--- src/rtl/pcie_os_inserter.sv ---
`default_nettype none
// ============================================================================
// Module      : pcie_os_inserter
// Description : Multi-lane transmit symbol multiplexer. Each enabled cycle
//               registers either upstream data bytes or a K-code symbol
//               replicated on every lane. A SKP ordered set (COM followed by
//               SKP_LEN SKP symbols) is inserted autonomously every
//               SKP_INTERVAL data-state cycles, or on i_skp_force. Upstream
//               is stalled through a valid/ready handshake while a set is
//               being sent.
// Ports       :
//   clk           in   clock, all logic on posedge
//   i_reset_L     in   synchronous active-low reset (priority over i_enb)
//   i_enb         in   global enable; low freezes all state and outputs
//   i_sel         in   [3:0] source select (0 data, 1..9 K-codes, 10..15 bad)
//   i_data_in     in   [8*LANES-1:0] upstream data bytes
//   i_valid_in    in   upstream beat valid
//   o_ready_out   out  beat accepted this cycle (combinational)
//   i_skp_force   in   request an immediate SKP ordered set
//   o_data_out    out  [8*LANES-1:0] registered output symbols
//   o_k_out       out  [LANES-1:0] registered per-lane K flag
//   o_skp_active  out  output carries a SKP ordered-set symbol
//   o_sel_err     out  one-cycle pulse on an illegal select value
// Revision    : 1.0 - initial release
// ============================================================================
module pcie_os_inserter #(
    parameter int LANES        = 4,
    parameter int SKP_INTERVAL = 16,
    parameter int SKP_LEN      = 3
) (
    input  wire logic                 clk,
    input  wire logic                 i_reset_L,
    input  wire logic                 i_enb,
    input  wire logic [3:0]           i_sel,
    input  wire logic [8*LANES-1:0]   i_data_in,
    input  wire logic                 i_valid_in,
    output logic                      o_ready_out,
    input  wire logic                 i_skp_force,
    output logic [8*LANES-1:0]        o_data_out,
    output logic [LANES-1:0]          o_k_out,
    output logic                      o_skp_active,
    output logic                      o_sel_err
);

    localparam int c_IW = $clog2(SKP_INTERVAL);
    localparam int c_BW = $clog2(SKP_LEN + 1);

    localparam logic [c_IW-1:0] c_INT_LAST  = c_IW'(SKP_INTERVAL - 1);
    localparam logic [c_BW-1:0] c_BODY_LAST = c_BW'(SKP_LEN - 1);

    localparam logic [7:0] c_COM = 8'hBC;
    localparam logic [7:0] c_PAD = 8'hF7;
    localparam logic [7:0] c_SKP = 8'h1C;
    localparam logic [7:0] c_STP = 8'hFB;
    localparam logic [7:0] c_SDP = 8'h5C;
    localparam logic [7:0] c_END = 8'hFD;
    localparam logic [7:0] c_EDB = 8'hFE;
    localparam logic [7:0] c_FTS = 8'h3C;
    localparam logic [7:0] c_IDL = 8'h7C;

    typedef enum logic [1:0] {
        ST_DATA     = 2'd0,
        ST_SKP_COM  = 2'd1,
        ST_SKP_BODY = 2'd2
    } state_t;

    state_t               r_state;
    logic [c_IW-1:0]      r_int_cnt;
    logic [c_BW-1:0]      r_body_cnt;
    logic [8*LANES-1:0]   r_data_out;
    logic [LANES-1:0]     r_k_out;
    logic                 r_skp_active;
    logic                 r_sel_err;

    state_t               w_state_nxt;
    logic [c_IW-1:0]      w_int_nxt;
    logic [c_BW-1:0]      w_body_nxt;
    logic [8*LANES-1:0]   w_data_nxt;
    logic [LANES-1:0]     w_k_nxt;
    logic                 w_skp_nxt;
    logic                 w_err_nxt;
    logic [7:0]           w_sym;
    logic                 w_sel_illegal;

    // K-code lookup; illegal selects fall back to IDL and flag an error.
    always_comb begin
        w_sym         = c_IDL;
        w_sel_illegal = 1'b0;
        case (i_sel)
            4'd1:    w_sym = c_COM;
            4'd2:    w_sym = c_PAD;
            4'd3:    w_sym = c_SKP;
            4'd4:    w_sym = c_STP;
            4'd5:    w_sym = c_SDP;
            4'd6:    w_sym = c_END;
            4'd7:    w_sym = c_EDB;
            4'd8:    w_sym = c_FTS;
            4'd9:    w_sym = c_IDL;
            4'd0:    w_sym = c_IDL;
            default: w_sel_illegal = 1'b1;
        endcase
    end

    // Data is only accepted from the DATA state with the data source selected.
    assign o_ready_out = i_enb && (r_state == ST_DATA) && (i_sel == 4'd0);

    // Next-state and next-output logic.
    always_comb begin
        w_state_nxt = r_state;
        w_int_nxt   = r_int_cnt;
        w_body_nxt  = r_body_cnt;
        w_data_nxt  = r_data_out;
        w_k_nxt     = r_k_out;
        w_skp_nxt   = r_skp_active;
        w_err_nxt   = 1'b0;

        case (r_state)
            ST_DATA: begin
                w_skp_nxt = 1'b0;
                if (i_sel == 4'd0) begin
                    if (i_valid_in) begin
                        w_data_nxt = i_data_in;
                        w_k_nxt    = '0;
                    end else begin
                        w_data_nxt = {LANES{c_IDL}};
                        w_k_nxt    = '1;
                    end
                end else begin
                    w_data_nxt = {LANES{w_sym}};
                    w_k_nxt    = '1;
                    w_err_nxt  = w_sel_illegal;
                end
                // A force that coincides with expiry still yields one set.
                if ((r_int_cnt == c_INT_LAST) || i_skp_force) begin
                    w_int_nxt   = '0;
                    w_state_nxt = ST_SKP_COM;
                end else begin
                    w_int_nxt = r_int_cnt + c_IW'(1);
                end
            end

            ST_SKP_COM: begin
                w_data_nxt  = {LANES{c_COM}};
                w_k_nxt     = '1;
                w_skp_nxt   = 1'b1;
                w_body_nxt  = '0;
                w_state_nxt = ST_SKP_BODY;
            end

            ST_SKP_BODY: begin
                w_data_nxt = {LANES{c_SKP}};
                w_k_nxt    = '1;
                w_skp_nxt  = 1'b1;
                if (r_body_cnt == c_BODY_LAST) begin
                    w_state_nxt = ST_DATA;
                end else begin
                    w_body_nxt = r_body_cnt + c_BW'(1);
                end
            end

            default: begin
                w_state_nxt = ST_DATA;
            end
        endcase
    end

    always_ff @(posedge clk) begin
        if (!i_reset_L) begin
            r_state      <= ST_DATA;
            r_int_cnt    <= '0;
            r_body_cnt   <= '0;
            r_data_out   <= '0;
            r_k_out      <= '0;
            r_skp_active <= 1'b0;
            r_sel_err    <= 1'b0;
        end else if (i_enb) begin
            r_state      <= w_state_nxt;
            r_int_cnt    <= w_int_nxt;
            r_body_cnt   <= w_body_nxt;
            r_data_out   <= w_data_nxt;
            r_k_out      <= w_k_nxt;
            r_skp_active <= w_skp_nxt;
            r_sel_err    <= w_err_nxt;
        end else begin
            // The error flag is a pulse; it must not linger across a stall.
            r_sel_err    <= 1'b0;
        end
    end

    assign o_data_out   = r_data_out;
    assign o_k_out      = r_k_out;
    assign o_skp_active = r_skp_active;
    assign o_sel_err    = r_sel_err;

endmodule
`default_nettype wire

--- config.mk ---
export PLATFORM = ihp-sg13g2
export DESIGN_NAME = pcie_os_inserter
export DESIGN_NICKNAME = d
export VERILOG_FILES = /design/src/rtl/pcie_os_inserter.sv
export SDC_FILE = /design/constraint.sdc
export NUM_CORES = 1
export LEC_CHECK = 0
export ABC_AREA = 1
export BUFFER_PORTS_ARGS = -buffer_cell sg13g2_buf_2
export CAP_MARGIN = 10
export CORE_ASPECT_RATIO = 0.7
export CORE_MARGIN = 25
export CORE_UTILIZATION = 50
export DETAILED_ROUTE_END_ITERATION = 8
export HOLD_SLACK_MARGIN = 0.02
export PLACE_DENSITY = 0.9
export SLEW_MARGIN = 20
export SYNTH_ARGS = -nofsm -noshare
export SYNTH_HDL_FRONTEND = slang
export SYNTH_SLANG_ARGS = --single-unit
--- constraint.sdc ---
create_clock -name clk -period 1.11 [get_ports clk]
set_input_delay 0.222 -clock clk [delete_from_list [all_inputs] [get_ports clk]]
set_output_delay 0.222 -clock clk [all_outputs]
set_load 0.03 [all_outputs]
# == Word-level counts from Yosys, hierarchy flattened ==
# Cells that the tools add are included.
# Widths: inputs -> output; s select.
# totals
ff_bits,46
output_inout_bits,39
elab_cells,59
# op_classes
n_addsub,2
eq_ne,16
muxes,15
n_bitwise,3
n_reduce_logical,16
# op_table
op,n
$pmux 32 s3,1
$mux 32,2
$pmux 8 s8,1
$eq 4x3->1 const B,4
$eq 4x4->1 const B,3
$mux 4,3
$reduce_or 10->1,1
$eq 4x2->1 const B,2
$pmux 4 s2,1
$mux 2,3
$pmux 2 s3,1
$reduce_and 2->1,3
$reduce_and 3->1,2
$add 4x1->4 const B,1
$eq 2x2->1 const B,2
$eq 4x1->1 const B,1
$logic_not 4->1,1
$ne 2x2->1 const B,2
$pmux 2 s2,1
$reduce_bool 2->1,2
$reduce_or 4->1,1
$not 1->1,3
$reduce_bool 3->1,1
$add 2x1->2 const B,1
8 further kinds,9

# == Longest topological paths before layout ==
# Gate-level depths: netlist of run 1.
# depth
word_depth,4
ltp_mapped,9
depth_no_buf,7

# == Worst setup path before layout of run 1 ==
# Ideal clock, no wire load.
# synth_timing
kind,input-to-reg
startpoint,input i_sel[2]
endpoint,"register r_data_out[22], in the netlist o_data_out[22]"
arrival_time_ps,1009
required_ps,984
path_slack_ps,-25
cell_stages,6
path_buffers,1
path_cell_list,buf_8 -> nor2_2 -> nand2_2 -> nor2_1 -> a221oi_1 -> nor2_1
# synth_between
elab_chain_cells,4
elab_cells_between_ends,12
classes_between,eq/ne (8); mux (3); reduce/logical (1)
# synth_rtl
element,line_no,text
from (decl),34,"input wire logic [3:0] i_sel,"
"$eq 4x4->1, or another cell as far along",89,case (i_sel)
$pmux 8 s8,89,
$mux 32 (*),120,if (i_sel == 4'd0) begin
$pmux 32 s3 (*),117,case (r_state)
to (signal assigned),180,r_data_out <= w_data_nxt;
to (decl),70,logic [8*LANES-1:0] r_data_out;
# Every way passes the cells marked *; elsewhere a longest branch is shown, timed or not.
# A chain may end at the register's enable or synchronous reset.

# == Worst setup path in the final report of run 1 ==
# layout_timing
startpoint,register r_state[1]
endpoint,output o_ready_out
# layout_between
elab_chain_cells,3
# layout_rtl
element,line_no,text
from (decl),67,state_t r_state;
from (signal assigned),177,r_state <= w_state_nxt;
$logic_not 2->1,105,assign o_ready_out = i_enb && (r_state == ST_DATA) && (i_sel == 4'd0);
$logic_and 1x1->1 (2 in a row),105,
to (decl),37,"output logic o_ready_out,"
# Every way passes these cells.

==> run_results.csv, run 1 <==
group,metric,value,unit
synth,synth.most_common_cell,"dfrbpq_1",
placed_design,hpwlAfterDp,8320,um
hold_path,hp-class,"input port to register",
floorplanning,initial_core_util,52.2,%
routing,drc,0,
synth,synth_common_cells,"dfrbpq_1 (43), a21oi_1 (42), o21ai_1 (36)",
run_status,status,"complete, no violations",
sta,drv_slew,0,
finish,fin_util,69.9,%
critical_path,r2r-start,"r_state[0]",
placed_design,postPlaceCellArea,5100,um2
floorplanning,nWellTaps,0,
synth,ys_top_cells_by_area,"dfrbpq_1 (53%), a21oi_1 (9.6%), o21ai_1 (8.2%)",
clock_tree,tritoncts,"built",
power,power.leakage,173,nW
global_routing,grt_pass1_wl,15300,um
sta,fmax,958,MHz
critical_path,ff2ff_path_depth,7,
sta,period_share,94.1,%
sta,tightest_slew,281,ps
clock_tree,clock_latency,230,ps
floorplanning,die_area,19500,um2
floorplanning,die_w,157,um
synth,yosysTopAreaCellShare,53.0,%
floorplanning,die_h,125,um
synth,synth_ff_type,"dfrbpq_1",
routing,drt_iter0_drc,118,
critical_path,cp_max_fo,5,
sta,whs,159,ps
sta,grt_setup_unrepaired,"true",
floorplanning,core,7620,um2
finish,layout-drive-gt1-share,29.6,%
finish,antenna_cells,0,
synth,syn_inst,256,
critical_path,crit_required,890,ps
critical_path,cp-startpoint,"r_state[1]",
sta,setup_violations,0,
clock_tree,cts-root-buf,"buf_4",
sta,finalHoldViolCount,0,
synth,ys_seq_elements,43,
clock_tree,path_clk_slew,50,ps
critical_path,endpoint,"o_ready_out",
flow_run,maxCapViolations,0,
finish,nets,447,
sta,fin_worst_skew,7.53,ps
placed_design,post-place-ws,-17.5,ps
placed_design,dp.cells,392,
sta,finalSetupTns,0,ps
placed_design,io_buffers,79,
finish,fin_area,5330,um2
routing,wirelength,10000,um
routing,detail_route.wl_per_cell,24.5,um
routing,postRouteAntennaNets,0,
hold_path,hold_depth,3,
critical_path,rrSetupSlack,70,ps
finish,syn2layout_area_growth,34.0,%
placed_design,gp_congestion,0.549,
clock_tree,cts_buffer_depth,2,
sta,period_minus_slack,1040,ps
synth,synth_area_per_cell,15.5,um2
clock_tree,clock_sink_count,43,
synth,synth.yosys.seq_area_share,53.0,%
critical_path,arrival,820,ps
power,finalPower,3.49,mW
floorplanning,ios,80,
critical_path,critPathKind,"register to primary output",
clock_tree,htreeDepth,3,
synth,yosysTopAreaCell,"dfrbpq_1",
routing,route.vias.total,2198,
routing,drt_pass1_iterations,4,
synth,syn_area,3980,um2
clock_tree,cts_hold_repair.buffers,0,
sta,setup_ws,65.7,ps
power,ir_drop,12.6,mV
global_routing,antenna_found_initial,0,
floorplanning,core.rowCount,19,
critical_path,start_kind,"register",
power,power_density,655,nW/um2
global_routing,grt_start_max_net_pins,9,
routing,viasPerCell,5.37,
critical_path,timing.rr.end,"o_data_out[27]",
sta,drv_fanout,0,
sta,max-slew-margin-rel,88.8,%
critical_path,cp-end-kind,"primary output",
global_routing,gr-total-overflow,0,
global_routing,grt_usage,7.18,%
synth,post_synth_num_cell_types,26,
clock_tree,cts_made_buffers,9,
finish,instances_no_fill,409,
global_routing,first_global_vias,2282,
synth,synth-warning-count,1,
## kinds of logic (layout without fill, tap and decap cells)
logic type / count (synthesis) / count (layout) / share of synthesized area, %
simple gates: 93 / 93 / 19.8
xor+xnor: 1 / 1 / 0.365
compound gates: 84 / 84 / 19.9
flops: 43 / 43 / 53.0
other cells: 1 / 43 / 0.183
buf+inv: 34 / 145 / 6.75
## critical path, cell delays in order, from the launching register on
cell and delay, ps:
dfrbpq_2 210, nor2_2 90, nand2_2 80, nor2_2 90, buf_4 130
## layout make-up
cell class | instances | area (um2)
Tie cell | 43 | 312
Sequential cell | 43 | 2110
Clock buffer | 9 | 131
Clock inverter | 5 | 27.2
Multi-Input combinational cell | 178 | 1610
Timing Repair Buffer | 111 | 1010
Inverter | 20 | 122
Fill cell | 381 | 2290
## report_power, final
part,switching [mW],internal [mW],total (mW)
sequential,0.0445,2.22,2.27
clock,0.353,0.312,0.665
combinational,0.360,0.195,0.554
## sequential cells by signal (all words and copies together), names as in the netlist
signal	count
r_body_cnt	2
o_data_out	32
o_sel_err	1
r_int_cnt	4
o_skp_active	1
r_state	2
o_k_out	1
## worst min-delay path by stage
stage / slack, ps / endpoint / from
final: 160 / o_data_out[8] / i_data_in[8]
after CTS: 140 / o_data_out[8] / i_data_in[8]
after global routing: 130 / o_data_out[8] / i_data_in[8]
after detailed placement: 300 / r_int_cnt[1] / r_int_cnt[1]
after global placement: 280 / r_int_cnt[3] / r_int_cnt[3]
after floorplan: 260 / r_int_cnt[3] / r_int_cnt[3]
## layer usage
layer	vias up	GRT usage, %	wire length, um
Metal5	-	0	3
Metal4	2	0	269
Metal3	65	11.9	4630
Metal2	967	17.4	5130
Metal1	1164	-	-
## layout by cell type (no fill, tap or decap), types with 3 or more instances in the layout
cell,synthesis,routed
dfrbpq_1,43,42
nor2_2,4,6
nand2_1,26,24
nand4_1,5,5
nor2_1,26,24
tiehi,1,43
a21oi_2,3,3
nand2b_1,3,3
nor3_1,11,10
a21oi_1,42,42
buf_1,8,23
nand3_1,5,5
buf_4,1,12
nand2_2,8,10
buf_2,3,83
inv_1,17,22
o21ai_1,36,36
## timing repair
action                                  CTS  global route
gates cloned                              0             0
endpoints found under the setup margin    1            19
setup buffers                             2             1
pin swaps                                 1             0
resized for setup                         2             6
Note: power is estimated with default switching activity, not from simulation.
==> run 2, diff against run 1 <==
PLACE_DENSITY = 0.88   (was 0.9)
==> run 2 against run 1 <==
Die area unchanged. Cell count increased by 0.24%. Register-to-register slack about the same. Fmax decreased by 0.33%. Utilization increased by 0.071 points. Worst setup slack got worse by 3.5 ps. Via count decreased by 0.36%. First-iteration DRC count increased by 50%. Hold slack got worse by 4.0 ps. Sequential cell count unchanged. Combinational power decreased by 0.7%. Largest cell class unchanged. Design area increased by 0.10%.
==> run_results.csv, run 2 (same netlist as run 1, synthesis figures left out) <==
group,metric,value,unit
floorplanning,initial_core_util,52.2,%
finish,largest_reg_flops,32,
global_routing,first_global_vias,2255,
critical_path,crit_required,890,ps
finish,fin_util,70.0,%
sta,max-slew-margin-rel,90.1,%
run_status,status,"complete, no violations",
floorplanning,nWellTaps,0,
power,power.leakage,170,nW
finish,antenna_cells,0,
critical_path,cp_max_fo,5,
routing,route.vias.total,2190,
clock_tree,cts_buffer_depth,2,
placed_design,io_buffers,79,
finish,fin_area,5330,um2
routing,drc,0,
critical_path,rrSetupSlack,70,ps
critical_path,slowest_delay,210,ps
floorplanning,die_h,125,um
power,power_density,655,nW/um2
finish,instances_no_fill,410,
clock_tree,htreeDepth,3,
floorplanning,die_area,19500,um2
finish,syn2layout_area_growth,34.1,%
placed_design,postPlaceCellArea,5090,um2
finish,final_common_cell,"buf_2",
clock_tree,clock_sink_count,43,
clock_tree,cts-root-buf,"buf_4",
finish,layout-drive-gt1-share,30.0,%
critical_path,start_kind,"register",
hold_path,min_from,"i_data_in[8]",
routing,wirelength,9740,um
routing,drt_iter0_drc,177,
hold_path,hp-class,"input port to register",
sta,finalHoldViolCount,0,
clock_tree,tritoncts,"built",
placed_design,hpwlAfterDp,7980,um
floorplanning,core.rowCount,19,
floorplanning,die_w,157,um
critical_path,critPathKind,"register to primary output",
global_routing,grt_start_max_net_pins,9,
clock_tree,cts_made_buffers,9,
floorplanning,core,7620,um2
placed_design,dp.cells,393,
sta,fin_worst_skew,3.62,ps
sta,finalSetupTns,0,ps
sta,fmax,954,MHz
routing,drt_pass1_iterations,4,
critical_path,r2r-start,"r_state[0]",
critical_path,arrival,830,ps
routing,detail_route.wl_per_cell,23.7,um
sta,whs,155,ps
sta,period_minus_slack,1050,ps
finish,layout_common_cells,"buf_2 (84), tiehi (43), a21oi_1 (42), dfrbpq_1 (42), o21ai_1 (36)",
flow_run,maxCapViolations,0,
sta,tightest_slew,248,ps
power,ir_drop,5.33,mV
finish,nets,448,
critical_path,cp-startpoint,"r_state[1]",
sta,period_share,94.4,%
placed_design,gp_congestion,0.554,
routing,postRouteAntennaNets,0,
global_routing,grt_usage,6.85,%
critical_path,crit_path_top_delay_cell,"dfrbpq_2",
sta,drv_fanout,0,
critical_path,cp-end-kind,"primary output",
global_routing,gr-total-overflow,0,
critical_path,crit_top_cell,"nor2_2",
clock_tree,clock_latency,230,ps
clock_tree,path_clk_slew,50,ps
clock_tree,cts_hold_repair.buffers,0,
global_routing,grt_pass1_wl,14700,um
floorplanning,ios,80,
critical_path,path_cells,"nor2_2 -> nand2_2 -> nor2_2 -> buf_8",
routing,viasPerCell,5.34,
sta,drv_slew,0,
sta,setup_violations,0,
global_routing,antenna_found_initial,0,
run 2: final timing paths:
| kind | to | cells after the start |
|---|---|---|
| max | o_ready_out | 4 |
| min | o_data_out[8] | 3 |
| max reg2reg | o_data_out[2] | 7 |
| min reg2reg | r_int_cnt[3] | 2 |
run 2: area by class of cell:
type,count,area (um2)
fillers,392,2290
flip-flops and latches,43,2110
tie cells,43,312
repair buffers,112,1010
clock inverters,5,27.2
multi-input cells,178,1610
clock buffers,9,131
inverters,20,125
run 2: power by group:
part,switching [mW],internal (mW)
combinational,0.355,0.195
clock,0.360,0.311
sequential,0.0454,2.22
run 2: routing by layer:
| layer | global-route usage [%] | vias to the layer above | routed length (um) |
|---|---|---|---|
| Metal1 | - | 1162 | - |
| Metal2 | 15.8 | 968 | 4790 |
| Metal3 | 11.8 | 60 | 4640 |
| Metal4 | 0.162 | 0 | 299 |
| Metal5 | 0 | - | 0 |
run 2: metrics by stage:
stage / setup WS (ps) / power [mW]
final: 62.2 / 3.49
after global routing: -23.6 / 3.64
after CTS: 12.5 / 3.50
after detailed placement: -18.5 / 2.82
after global placement: -24.9 / 2.81
after floorplan: 55.6 / 2.60
run 2: worst max-delay path, delay by kind of cell, from the launching register on:
kind / cells / cell delay (ps)
AND/OR/NAND/NOR: 3 / 280
flip-flops: 1 / 210
buffers and inverters: 1 / 100
run 2: what timing repair did:
item / in CTS / in global routing
gates resized for setup: 1 / 10
pin swaps: 0 / 2
setup endpoints to repair: 1 / 17
setup buffers: 0 / 3
==> run 3, diff against run 2 <==
ABC_AREA = unset   (was 1)
CORE_UTILIZATION = 52   (was 50)
PLACE_DENSITY = 0.89   (was 0.88)
REMOVE_ABC_BUFFERS = 1   (was unset)
==> run 3 against run 2 <==
Non-clock buffer count shrank 5. First-iteration DRC count down 1.1%. Hold slack better by 2.6 ps. Die area rose by 1.2%. Clock skew grew 0.50 ps. Clock-buffer cell count did not move. Total power shrank 3.3%. Fmax is 0.78% lower. Worst setup slack got worse by 8.2 ps. Register-to-register slack about the same. Design area is 1.1% higher. Largest cell class unchanged.
==> run_results.csv, run 3 <==
group,metric,value,unit
sta,whs,158,ps
global_routing,grt.metal4_usage,0,%
sta,grt_setup_unrepaired,"true",
sta,drv_fanout,0,
synth,synthXorXnorAreaFrac,1.03,%
sta,finalHoldViolCount,0,
critical_path,critPathKind,"input port to primary output",
critical_path,cp-startpoint,"i_sel[3]",
clock_tree,cts_setup_buffers,0,
sta,finalSetupTns,0,ps
routing,viasPerCell,5.52,
floorplanning,die_area,19700,um2
finish,layout-drive-gt1-share,25.2,%
critical_path,r2r-start,"r_state[1]",
clock_tree,cts_hold_repair.buffers,0,
routing,postRouteAntennaNets,0,
finish,layout_common_cells,"buf_2 (79), a21oi_1 (49), o21ai_1 (43), tiehi (43), dfrbpq_1 (42)",
floorplanning,die_w,158,um
power,clockPowerShare,19.6,%
global_routing,grt_pass1_wl,15400,um
sta,max-slew-margin-rel,88.7,%
finish,n_fill_cell,368,
synth,ys_seq_elements,43,
synth,post_synth_num_cell_types,28,
routing,drt_pass1_iterations,5,
synth,synth_compound_area_share,24.9,%
clock_tree,clock_sink_count,43,
clock_tree,htreeDepth,3,
floorplanning,core,7690,um2
power,finalPower,3.38,mW
power,power_density,626,nW/um2
routing,route.vias.total,2235,
critical_path,crit_required,890,ps
finish,syn2layout_area_growth,28.0,%
finish,nets,443,
power,power.leakage,175,nW
critical_path,path_cells,"buf_2 -> nor4_2 -> nor2b_1 -> buf_4",
critical_path,arrival,830,ps
routing,drt_iter0_drc,175,
global_routing,grt_usage,7.02,%
global_routing,use_metal2,15.8,%
sta,setup_ws,54.0,ps
synth,synth_area_per_cell,16.1,um2
power,switchingPower,689,uW
finish,final_common_cell,"buf_2",
hold_path,min_from,"i_data_in[1]",
clock_tree,cts-root-buf,"buf_4",
routing,wirelength,9970,um
flow_run,maxCapViolations,0,
clock_tree,cts_made_buffers,9,
synth,synth_ff_type,"dfrbpq_1",
placed_design,gp_congestion,0.560,
synth,syn_area,4210,um2
floorplanning,core.rowCount,19,
sta,setup_violations,0,
global_routing,grt_start_max_net_pins,9,
synth,yosys-mux-area-fraction,0.862,%
run_status,status,"complete, no violations",
clock_tree,cts_buffer_depth,2,
critical_path,crit_path_top_delay_cell,"nor4_2",
critical_path,slowest_delay,240,ps
power,comb_power_share,14.2,%
synth,synth.most_common_cell,"a21oi_1",
synth,syn_inst,262,
placed_design,dp.cells,391,
synth,synth_common_cells,"a21oi_1 (49), dfrbpq_1 (43), o21ai_1 (43)",
finish,antenna_cells,0,
hold_path,hp-class,"input port to register",
synth,synth_comb_area_leader,"compound AO/OA/AOI/OAI gates",
sta,period_share,95.1,%
critical_path,cp_max_fo,5,
sta,fmax,947,MHz
floorplanning,die_h,125,um
sta,tightest_slew,282,ps
floorplanning,initial_core_util,54.8,%
placed_design,io_buffers,79,
critical_path,cp-end-kind,"primary output",
routing,detail_route.wl_per_cell,24.6,um
critical_path,rrSetupSlack,80,ps
routing,drc,0,
critical_path,start_kind,"input port",
clock_tree,clock_latency,230,ps
floorplanning,nWellTaps,0,
synth,synthSimpleGateAreaFrac,14.9,%
floorplanning,ios,80,
power,p_seq_share,66.2,%
placed_design,hpwlAfterDp,8270,um
placed_design,post-place-ws,9.80,ps
synth,synth.yosys.seq_area_share,50.0,%
sta,period_minus_slack,1060,ps
finish,largest_reg_flops,32,
global_routing,use_metal3,12.6,%
global_routing,first_global_vias,2378,
finish,instances_no_fill,405,
power,switching_share,20.4,%
clock_tree,path_clk_slew,40,ps
power,ir_drop,5.87,mV
synth,yosysTopAreaCell,"dfrbpq_1",
synth,yosysTopAreaCellShare,50.0,%
clock_tree,tritoncts,"built",
power,power.internal,2.69,mW
global_routing,top_usage_layer,"Metal2",
global_routing,antenna_found_initial,0,
sta,fin_worst_skew,4.12,ps
synth,synth-warning-count,1,
global_routing,gr-total-overflow,0,
synth,ys_top_cells_by_area,"dfrbpq_1 (50%), a21oi_1 (11%), o21ai_1 (9.3%)",
sta,drv_slew,0,
finish,seq_area,2110,um2
finish,multi_input_area,1770,um2
## run 3: cell type report
cell class / count / share of cell area, %
clock buffers: 9 / 2.42
clock inverters: 5 / 0.505
inverters: 12 / 1.21
multi-input cells: 186 / 32.8
flip-flops and latches: 43 / 39.1
tie cells: 43 / 5.79
repair buffers: 107 / 18.1
## run 3: repair_timing
action,CTS,global route
pin swaps,0,0
setup endpoints to repair,1,5
hold endpoints to repair,0,0
resized for setup,2,3
## run 3: per-layer routing
layer,up-vias,wire length [um]
Metal1,1187,-
Metal2,995,4740
Metal5,-,0
Metal3,53,4990
Metal4,0,231
## run 3: worst paths after layout
check / to / cells past startpoint
max reg2reg: r_int_cnt[3] / 4
min: o_data_out[1] / 3
min reg2reg: o_data_out[8] / 2
max: o_ready_out / 4
## run 3: kinds of logic after synthesis
| logic type | count (synthesis) |
|---|---|
| muxes | 2 |
| xor gates and xnor gates | 3 |
| and+or+nand+nor | 70 |
| AOI/OAI and AO/OA | 111 |
| buffers and inverters | 32 |
| other | 1 |
| DFF | 43 |
## run 3: power by group through the flow
stage | clock network, mW | logic [mW] | registers (mW)
final | 0.661 | 0.481 | 2.23
after global routing | 0.747 | 0.529 | 2.24
after CTS | 0.678 | 0.477 | 2.23
after detailed placement | 0 | 0.475 | 2.26
after global placement | 0 | 0.462 | 2.26
after floorplan | 0 | 0.161 | 2.34
## run 3: through the flow
| step | area (um2) | utilization (%) |
|---|---|---|
| finish | 5390 | 70.1 |
| global route | 5390 | 70.1 |
| global placement | 5210 | 67.8 |
| CTS | 5380 | 70.0 |
| floorplan | 4240 | - |
| detailed placement | 5210 | 67.8 |
## run 3: worst max-delay path, delay by kind of cell
kind	cells	cell delay (ps)
buffers and inverters	2	200
and+or+nand+nor	2	400
